==> src/rtl/bicubic_pkg.sv <==
// Shared types and constants for the bicubic front-end blocks.
package bicubic_pkg;

    // Frame sequencer states
    typedef enum logic [1:0] {
        ST_IDLE  = 2'd0,
        ST_RUN   = 2'd1,
        ST_DRAIN = 2'd2,
        ST_DONE  = 2'd3
    } state_t;

    // Tag field carried alongside each pixel; stored above the pixel bits
    localparam int TAG_W   = 3;
    localparam int TAG_SOF = 0;
    localparam int TAG_EOL = 1;
    localparam int TAG_EOF = 2;

endpackage

==> src/rtl/bicubic_skid2.sv <==
// Generic 2-entry valid/ready skid buffer. e0 is always the head and drives
// the output directly, so a push into an empty buffer is visible next cycle.
// count_next is exported so the producer can register its ready early.
module bicubic_skid2 #(
    parameter int W = 27
) (
    input  logic         clk,
    input  logic         rst_n,
    input  logic         flush,
    input  logic         in_valid,
    input  logic [W-1:0] in_data,
    output logic         out_valid,
    input  logic         out_ready,
    output logic [W-1:0] out_data,
    output logic [1:0]   count,
    output logic [1:0]   count_next
);

    logic [W-1:0] e0, e1;
    logic         push, pop;

    assign out_valid = (count != 2'd0);
    assign out_data  = e0;

    // Occupancy bookkeeping; a full buffer never accepts, so no overwrite
    always_comb begin
        push       = in_valid && (count != 2'd2);
        pop        = (count != 2'd0) && out_ready;
        count_next = count;
        if (flush)
            count_next = 2'd0;
        else if (push && !pop)
            count_next = count + 2'd1;
        else if (pop && !push)
            count_next = count - 2'd1;
    end

    // Entry storage: pop shifts e1 into the head, push fills the first free slot
    always_ff @(posedge clk or negedge rst_n) begin
        if (!rst_n) begin
            count <= 2'd0;
            e0    <= '0;
            e1    <= '0;
        end else begin
            count <= count_next;
            if (flush) begin
                e0 <= '0;
                e1 <= '0;
            end else begin
                if (pop && count == 2'd2)
                    e0 <= e1;
                if (push) begin
                    if (count == 2'd0 || (count == 2'd1 && pop))
                        e0 <= in_data;
                    else
                        e1 <= in_data;
                end
            end
        end
    end

endmodule

==> src/rtl/bicubic_frame_seq.sv <==
// Frame sequencer: admits one WIDTH x HEIGHT frame per start, tags pixels
// with SOF/EOL/EOF, buffers them through a 2-entry skid and waits for the
// core's write-back before reporting frame_done.
module bicubic_frame_seq
    import bicubic_pkg::*;
#(
    parameter int WIDTH  = 960,
    parameter int HEIGHT = 540,
    parameter int DW     = 24,
    parameter int CW     = 16
) (
    input  logic          clk,
    input  logic          rst_n,
    input  logic          start,
    input  logic          abort,
    input  logic          s_valid,
    output logic          s_ready,
    input  logic [DW-1:0] s_data,
    output logic          m_valid,
    input  logic          m_ready,
    output logic [DW-1:0] m_data,
    output logic          m_sof,
    output logic          m_eol,
    output logic          m_eof,
    input  logic          core_done,
    output logic          busy,
    output logic          frame_done,
    output logic          err
);

    localparam int            EW       = DW + TAG_W;
    localparam logic [CW-1:0] COL_LAST = CW'(WIDTH - 1);
    localparam logic [CW-1:0] ROW_LAST = CW'(HEIGHT - 1);

    state_t           state, state_next;
    logic [CW-1:0]    col, row;
    logic             done_seen;
    logic             start_go, accept, last_pix, flush;
    logic [TAG_W-1:0] tag_in;
    logic [EW-1:0]    head;
    logic [1:0]       count, count_next;

    // abort outranks everything, including a start in IDLE
    assign start_go = start & ~abort & (state == ST_IDLE);
    assign accept   = s_valid & s_ready & ~abort;
    assign flush    = abort | start_go;
    assign last_pix = accept & (col == COL_LAST) & (row == ROW_LAST);

    assign busy       = (state != ST_IDLE);
    assign frame_done = (state == ST_DONE);

    // Tags come from the pre-increment position of the pixel being accepted
    always_comb begin
        tag_in          = '0;
        tag_in[TAG_SOF] = (col == '0) && (row == '0);
        tag_in[TAG_EOL] = (col == COL_LAST);
        tag_in[TAG_EOF] = (col == COL_LAST) && (row == ROW_LAST);
    end

    bicubic_skid2 #(.W(EW)) u_skid (
        .clk        (clk),
        .rst_n      (rst_n),
        .flush      (flush),
        .in_valid   (accept),
        .in_data    ({tag_in, s_data}),
        .out_valid  (m_valid),
        .out_ready  (m_ready),
        .out_data   (head),
        .count      (count),
        .count_next (count_next)
    );

    assign m_data = head[DW-1:0];
    assign m_sof  = head[DW+TAG_SOF];
    assign m_eol  = head[DW+TAG_EOL];
    assign m_eof  = head[DW+TAG_EOF];

    // State register
    always_ff @(posedge clk or negedge rst_n) begin
        if (!rst_n) state <= ST_IDLE;
        else        state <= state_next;
    end

    // Next-state logic
    always_comb begin
        state_next = state;
        if (abort) begin
            state_next = ST_IDLE;
        end else begin
            case (state)
                ST_IDLE:  if (start) state_next = ST_RUN;
                ST_RUN:   if (last_pix) state_next = ST_DRAIN;
                ST_DRAIN: if (count == 2'd0 && (done_seen || core_done))
                              state_next = ST_DONE;
                ST_DONE:  state_next = ST_IDLE;
                default:  state_next = ST_IDLE;
            endcase
        end
    end

    // Column/row position of the next pixel to be accepted
    always_ff @(posedge clk or negedge rst_n) begin
        if (!rst_n) begin
            col <= '0;
            row <= '0;
        end else if (start_go) begin
            col <= '0;
            row <= '0;
        end else if (accept) begin
            if (col == COL_LAST) begin
                col <= '0;
                row <= row + CW'(1);
            end else begin
                col <= col + CW'(1);
            end
        end
    end

    // core_done is only remembered while draining; earlier pulses just flag err
    always_ff @(posedge clk or negedge rst_n) begin
        if (!rst_n)
            done_seen <= 1'b0;
        else if (abort || state != ST_DRAIN)
            done_seen <= 1'b0;
        else if (core_done)
            done_seen <= 1'b1;
    end

    // Sticky error: write-back completion reported before the frame was drained
    always_ff @(posedge clk or negedge rst_n) begin
        if (!rst_n)
            err <= 1'b0;
        else if (start_go)
            err <= 1'b0;
        else if (!abort && core_done && (state == ST_IDLE || state == ST_RUN))
            err <= 1'b1;
    end

    // Registered source ready: running next cycle with room for one more pixel
    always_ff @(posedge clk or negedge rst_n) begin
        if (!rst_n) s_ready <= 1'b0;
        else        s_ready <= (state_next == ST_RUN) && (count_next <= 2'd1);
    end

endmodule

==> config.mk <==
export PLATFORM = asap7
export DESIGN_NAME = bicubic_frame_seq
export DESIGN_NICKNAME = d
export VERILOG_FILES = /design/src/rtl/bicubic_pkg.sv /design/src/rtl/bicubic_skid2.sv /design/src/rtl/bicubic_frame_seq.sv
export SDC_FILE = /design/constraint.sdc
export NUM_CORES = 1
export LEC_CHECK = 0
export ABC_AREA = 1
export BUFFER_PORTS_ARGS = -buffer_cell BUFx4_ASAP7_75t_R
export CORE_UTILIZATION = 30
export CORNER = TC
export CTS_BUF_LIST = BUFx8_ASAP7_75t_R
export CTS_CLUSTER_DIAMETER = 8
export DETAILED_ROUTE_END_ITERATION = 8
export PLACE_DENSITY_LB_ADDON = 0.12
export SYNTH_ARGS = -nofsm -noshare
export SYNTH_HDL_FRONTEND = slang
export SYNTH_SLANG_ARGS = --single-unit
==> constraint.sdc <==
# times in ps, capacitances in fF
create_clock -name clk -period 300 [get_ports clk]
set_input_delay 60 -clock clk [delete_from_list [all_inputs] [get_ports clk]]
set_output_delay 60 -clock clk [all_outputs]
set_load 3 [all_outputs]
==> impl_metrics.py, run 1 <==
metrics = {
    "route": {
        "antenna_left": 0,
        "routed_wl_um": 1589,
        "wire_per_inst_um": 1.850,
        "via_count": 5331,
        "via_per_inst": 6.206,
        "drc": 0,
        "dr.pass1.iters": 4,
        "drtIter0Drc": 115,
    },
    "grt": {
        "grt_pass1_vias": 5096,
        "grt_max_degree": 68,
        "grt.overflow.total": 0,
        "grt_pass1_wl_um": 2554,
        "grt_usage_pct": 6.014,
    },
    "critical_path": {
        "crit_fanout": 14,
        "path_cells": "INVx1, AND3x2, NAND3x1, OAI21x1, NAND2x2, BUFx6f, INVx3, NAND2x1, AOI21x1",
        "cp_top_family": "simple AND/OR/NAND/NOR gates",
        "cp.arrival_ps": 323,
        "path_class": "flop to flop",
        "critical_path_required_ps": 338,
        "critPathBufInv": 3,
        "startpoint_type": "flop",
        "crit_path_end_kind": "flop",
        "max_stage_delay_ps": 70,
        "crit_slowest_cell": "DFFASRHQNx1",
    },
    "pwr": {
        "vdd_drop_max_mv": 2.754,
        "p_per_area_mw_per_mm2": 8103,
        "leakage_nw": 74.13,
        "p_total_uw": 775.1,
    },
    "sta": {
        "relSlewSlack_pct": 65.70,
        "grt_setup_unrepaired": "false",
        "fin_crit_ps": 285.8,
        "fmax_ghz": 3.498,
        "setup-tns-final_ps": 0,
        "drv_slew": 0,
        "clock-skew-final_ps": 3.850,
        "tightestPinTransition_ps": 109.8,
        "hold_viol": 0,
        "setup_viol": 0,
        "fin_crit_sh_pct": 95.28,
        "layout_setup_ws_ps": 14.16,
    },
    "synth": {
        "synth_area_um2": 77.62,
        "ys_seq_area_share_pct": 45.42,
        "synthCells": 559,
        "ys_types": 37,
        "yosys.area.top_type_share_pct": 45.42,
        "synth_area_per_cell_um2": 0.1389,
        "ys_top_cells_by_area": "DFFASRHQNx1 (45%), NAND2x1 (6.5%), NOR2x1 (5.6%)",
        "synth_seq_cells": 93,
        "yosys.area.top_type": "DFFASRHQNx1",
        "ys_warn_count": 1,
    },
    "worst_hold_path": {
        "hp-class": "input port to asynchronous set/reset pin",
    },
    "run_status": {
        "outcome": "finished clean",
    },
    "placed_design": {
        "gp_congestion": 0.5529,
        "place.port_buffers": 62,
        "dp_slack_ps": 4.847,
        "place_inst": 843,
        "hpwl_um": 1163,
    },
    "floorplan": {
        "rows": 59,
        "die-width_um": 18.09,
        "die_y_um": 18.09,
        "dieArea_um2": 327.1,
        "io-pin-count": 63,
        "core_area_um2": 255.5,
        "start_util_pct": 30.38,
    },
    "clock_tree": {
        "root_buffer": "BUFx8",
        "clock_path_buffers": 2,
        "clkTransAtPathRegs_ps": 20,
        "htreeDepth": 3,
        "clkLatencyLatePin_ps": 57,
        "postCtsSetupRepairBufs": 0,
        "cts_buffers": 9,
        "cts_tree": "built",
        "cts_sinks": 93,
    },
    "cells_and_area": {
        "drive_gt1_share_pct": 28.48,
        "area_growth_pct": 23.22,
        "num_antenna_cells": 0,
        "postLayoutCoreUtil_pct": 37.44,
        "nNetsFinal": 767,
        "fin_cells": 859,
    },
    "run": {
        "cap_viol_max_count": 0,
    },
}
[cell type report]
class / instances / area [µm²]
fill: 1243 / 159.8
multi-input combinational: 337 / 35.41
timing repair buffer: 98 / 10.06
tap: 118 / 3.441
inverter: 104 / 4.680
sequential: 93 / 35.25
clock buffer: 9 / 1.575
tie: 93 / 4.068
clock inverter: 7 / 1.152
[cells in the final DEF (no fill, tap or decap), drive strengths merged, types with 2 or more instances in the layout]
cell / count
XOR2: 5
AND4: 10
AO21: 48
OAI21: 21
OA21: 7
OAI22: 4
CKINVDC: 2
INV: 109
OR3: 12
BUF: 107
NOR2: 56
NAND2: 63
TIEHI: 93
DFFASRHQN: 93
AOI21: 16
AND3: 21
NAND3: 6
OA211: 26
AO22: 24
AND2: 9
NOR3: 5
[through the flow]
stage	instance area, µm²	hold WS (ps)
CTS	95.63	7.927
detailed placement	92.90	59.04
finish	95.64	6.784
global placement	92.90	58.37
global route	95.64	4.591
floorplan	81.65	38.84
[synth_stat cells, drive strengths merged]
cell,instances
DFFASRHQN,93
OAI21,21
AOI21,16
NAND2,63
NOR2,56
OA211,26
OR3,12
AND2,9
AND3,21
OR2,1
NAND3,6
TIEHI,1
XOR2,5
AND4,10
BUF,24
OR4,1
AOI211,1
AO22,24
AO21,48
OA22,1
NOR3,5
OAI22,4
OA21,7
INV,104
[path summary, 6_finish.rpt]
| check | from | slack [ps] | cells after the start | to |
|---|---|---|---|---|
| max | col[7] | 14 | 9 | row[13] |
| min | rst_n | 7 | 1 | u_skid.out_data[19] |
| max reg2reg | col[7] | 14 | 9 | row[13] |
| min reg2reg | u_skid.e1[24] | 59 | 1 | u_skid.e1[24] |
| max in group asynchronous | rst_n | 196 | 2 | row[12] |
| min in group clk | s_data[8] | 28 | 2 | u_skid.e1[8] |
[power breakdown]
group	leakage, nW	switching, mW	internal [mW]
sequential	13.5	0.0238	0.255
combinational	57.6	0.121	0.107
clock	3.04	0.151	0.118
total	74.1	0.295	0.480
[state kept, by name (all words and copies together), names as in the netlist]
signal	count
done_seen	1
state	2
row	16
col	16
u_skid.e1	27
err	1
u_skid.out_data	27
u_skid.count	2
s_ready	1
[metal layers]
metal	GRT usage, %	wire length (µm)	vias up
M1	-	-	2082
M2	13.77	658	3018
M3	12.63	809	186
M4	1.457	81	45
M5	1.445	39	0
M6	0	0	0
M7	0	0	-
[worst register-to-register path, stage by stage (launching register included)]
cell,delay [ps]
DFFASRHQNx1,70
INVx1,25
AND3x2,43
NAND3x1,21
OAI21x1,26
NAND2x2,16
BUFx6f,28
INVx3,16
NAND2x1,11
AOI21x1,12
[what timing repair did]
item,CTS,global route
gates resized for setup,0,1
hold buffers,0,0
setup endpoints to repair,0,8
[cell families (layout without fill, tap and decap cells)]
| family | count (synthesis) | after routing | share of synthesized area (%) |
|---|---|---|---|
| xor+xnor | 5 | 5 | 1.033 |
| buf+inv | 128 | 218 | 8.922 |
| other cells | 1 | 93 | 0.05635 |
| flops | 93 | 93 | 45.42 |
| compound gates | 148 | 148 | 21.49 |
| simple gates | 184 | 184 | 23.08 |
Power figures use the tool's default switching activity.
==> inputs of run 2 (changes only) <==
--- a/config.mk
+++ b/config.mk
@@ -7,6 +7,8 @@
 export LEC_CHECK = 0
 export ABC_AREA = 1
 export BUFFER_PORTS_ARGS = -buffer_cell BUFx4_ASAP7_75t_R
+export CELL_PAD_IN_SITES_DETAIL_PLACEMENT = 1
+export CELL_PAD_IN_SITES_GLOBAL_PLACEMENT = 1
 export CORE_UTILIZATION = 30
 export CORNER = TC
 export CTS_BUF_LIST = BUFx8_ASAP7_75t_R
==> constraint.sdc (replaced) <==
# times in ps, capacitances in fF
create_clock -name clk -period 270 [get_ports clk]
set_input_delay 54 -clock clk [delete_from_list [all_inputs] [get_ports clk]]
set_output_delay 54 -clock clk [all_outputs]
set_load 3 [all_outputs]
==> impl_metrics.py, run 2 (synthesis gave the netlist of run 1 again) <==
metrics = {
    "grt": {
        "use_m4_pct": 1.192,
        "grt_pass1_wl_um": 2799,
        "grt_usage_pct": 6.691,
        "use_m2_pct": 14.96,
        "grt_max_degree": 36,
        "grtUsagem3_pct": 14.40,
        "grt.overflow.total": 0,
        "grt_pass1_vias": 5559,
        "top_usage_layer": "M2",
    },
    "placed_design": {
        "gp_congestion": 0.5378,
        "place.port_buffers": 62,
        "hpwl_um": 1321,
        "place_inst": 876,
        "placed_area_um2": 96.26,
    },
    "route": {
        "wl_m4_um": 71,
        "dr.pass1.iters": 2,
        "via_per_inst": 6.233,
        "dr_wl_m3_um": 906,
        "drc": 0,
        "wl_m2_um": 720,
        "via_count": 5585,
        "wire_per_inst_um": 1.946,
        "routed_wl_um": 1744,
        "drtIter0Drc": 70,
        "antenna_left": 0,
    },
    "cells_and_area": {
        "multi_input_area_um2": 35.71,
        "layout_common_cells": "INVx1 (96), DFFASRHQNx1 (93), TIEHIx1 (93)",
        "regArea_um2": 35.25,
        "area_growth_pct": 28.32,
        "nFillCells": 1553,
        "num_antenna_cells": 0,
        "nNetsFinal": 804,
        "mostFrequentLayoutCell": "INVx1",
        "fin_cells": 896,
        "drive_gt1_share_pct": 32.52,
        "stdcell_area_um2": 99.61,
    },
    "sta": {
        "setup_viol": 0,
        "hold_viol": 0,
        "tightestPinTransition_ps": 104.3,
        "fin_crit_ps": 264.1,
        "clock-skew-final_ps": 4.613,
        "relSlewSlack_pct": 67.40,
        "fmax_ghz": 3.787,
        "grt_setup_unrepaired": "true",
        "fin_crit_sh_pct": 97.81,
        "drv_slew": 0,
    },
    "critical_path": {
        "startpoint_type": "flop",
        "crit_fanout": 11,
        "crit_slowest_cell": "DFFASRHQNx1",
        "critical_path_required_ps": 309,
        "ff2ff_path_depth": 8,
        "timing.rr.start": "col[9]",
        "timing.rr.end": "row[15]",
        "path_cells": "INVx1, AND3x2, NAND3x1, OAI21x1, NAND2x2, BUFx6f, BUFx3, OAI21x1",
        "worst-r2r-setup-slack_ps": 6,
        "path_class": "flop to flop",
        "cp.arrival_ps": 303,
        "crit_path_end_kind": "flop",
        "cpMostUsedCell": "OAI21x1",
        "critPathBufInv": 3,
        "max_stage_delay_ps": 67,
        "cp_top_family": "buffers and inverters",
    },
    "run_status": {
        "outcome": "finished clean",
    },
    "pwr": {
        "vdd_drop_max_mv": 2.553,
        "p_per_area_mw_per_mm2": 8870,
        "p_total_uw": 883.6,
        "leakage_nw": 82.33,
    },
    "floorplan": {
        "io-pin-count": 63,
        "start_util_pct": 30.38,
        "dieArea_um2": 327.1,
        "core_area_um2": 255.5,
        "die_y_um": 18.09,
        "rows": 59,
        "die-width_um": 18.09,
    },
    "clock_tree": {
        "cts_tree": "built",
        "cts_buffers": 9,
        "clkTransAtPathRegs_ps": 21,
        "clock_path_buffers": 2,
        "clkLatencyLatePin_ps": 57,
        "cts_sinks": 93,
        "root_buffer": "BUFx8",
        "htreeDepth": 3,
    },
    "run": {
        "cap_viol_max_count": 0,
    },
    "worst_hold_path": {
        "hp-class": "input port to asynchronous set/reset pin",
    },
}
==> run 2: cell types whose count changed in the layout (fill, tap and decap cells not counted) <==
cell | before | now
BUFx6f | 8 | 14
BUFx4f | 0 | 1
AND2x4 | 1 | 2
INVx2 | 7 | 8
NAND2x1 | 58 | 54
INVx1 | 97 | 96
BUFx3 | 27 | 58
AND2x2 | 8 | 7
BUFx12f | 0 | 1
BUFx4 | 62 | 61
BUFx10 | 1 | 0
NAND2x2 | 5 | 9
==> run 2: metrics by stage <==
| stage | worst slack [ps] | hold WS, ps | utilization, % | TNS (ps) |
|---|---|---|---|---|
| after floorplan | -9.757 | 32.84 | - | -82.42 |
| after global placement | -2.309 | 58.09 | 37.68 | -11.05 |
| after detailed placement | -4.857 | 58.75 | 37.68 | -49.64 |
| after CTS | 0.9965 | 7.498 | 38.82 | 0 |
| after global routing | -6.151 | 5.246 | 38.99 | -26.06 |
| final | 5.910 | 7.758 | 38.99 | 0 |
==> run 2: where the power goes <==
group | switching (mW) | internal, mW
sequential | 0.0207 | 0.283
clock | 0.169 | 0.131
combinational | 0.147 | 0.132
total | 0.337 | 0.546
==> run 2: worst max-delay path by stage <==
stage / from / endpoint / slack (ps) / cells after the start
after floorplan: col[0] / col[6] / -10 / 8
after global placement: start / col[7] / -2 / 9
after detailed placement: abort / u_skid.e1[3] / -5 / 8
after CTS: u_skid.count[0] / m_valid / 1 / 3
after global routing: col[9] / row[15] / -6 / 8
final: col[9] / row[15] / 6 / 8
==> run 2: final cells by class <==
type,count,share of cell area [%]
tie cells,93,4.084
flip-flops and latches,93,35.39
well taps,118,3.454
clock inverters,7,1.156
repair buffers,135,13.77
inverters,104,4.713
clock buffers,9,1.581
multi-input cells,337,35.85
==> run 2: repair_timing <==
item | 4_1_cts | 5_1_grt
setup buffers | 2 | 2
resized for setup | 1 | 6
pin swaps | 1 | 5
setup endpoints to repair | 4 | 26
hold buffers | 0 | 0
==> run 2: per-layer routing <==
| metal | vias up | part of all wire, % |
|---|---|---|
| M7 | - | 0 |
| M6 | 0 | 0 |
| M5 | 0 | 2.6 |
| M4 | 45 | 4.1 |
| M3 | 163 | 52 |
| M2 | 3221 | 41 |
| M1 | 2156 | - |
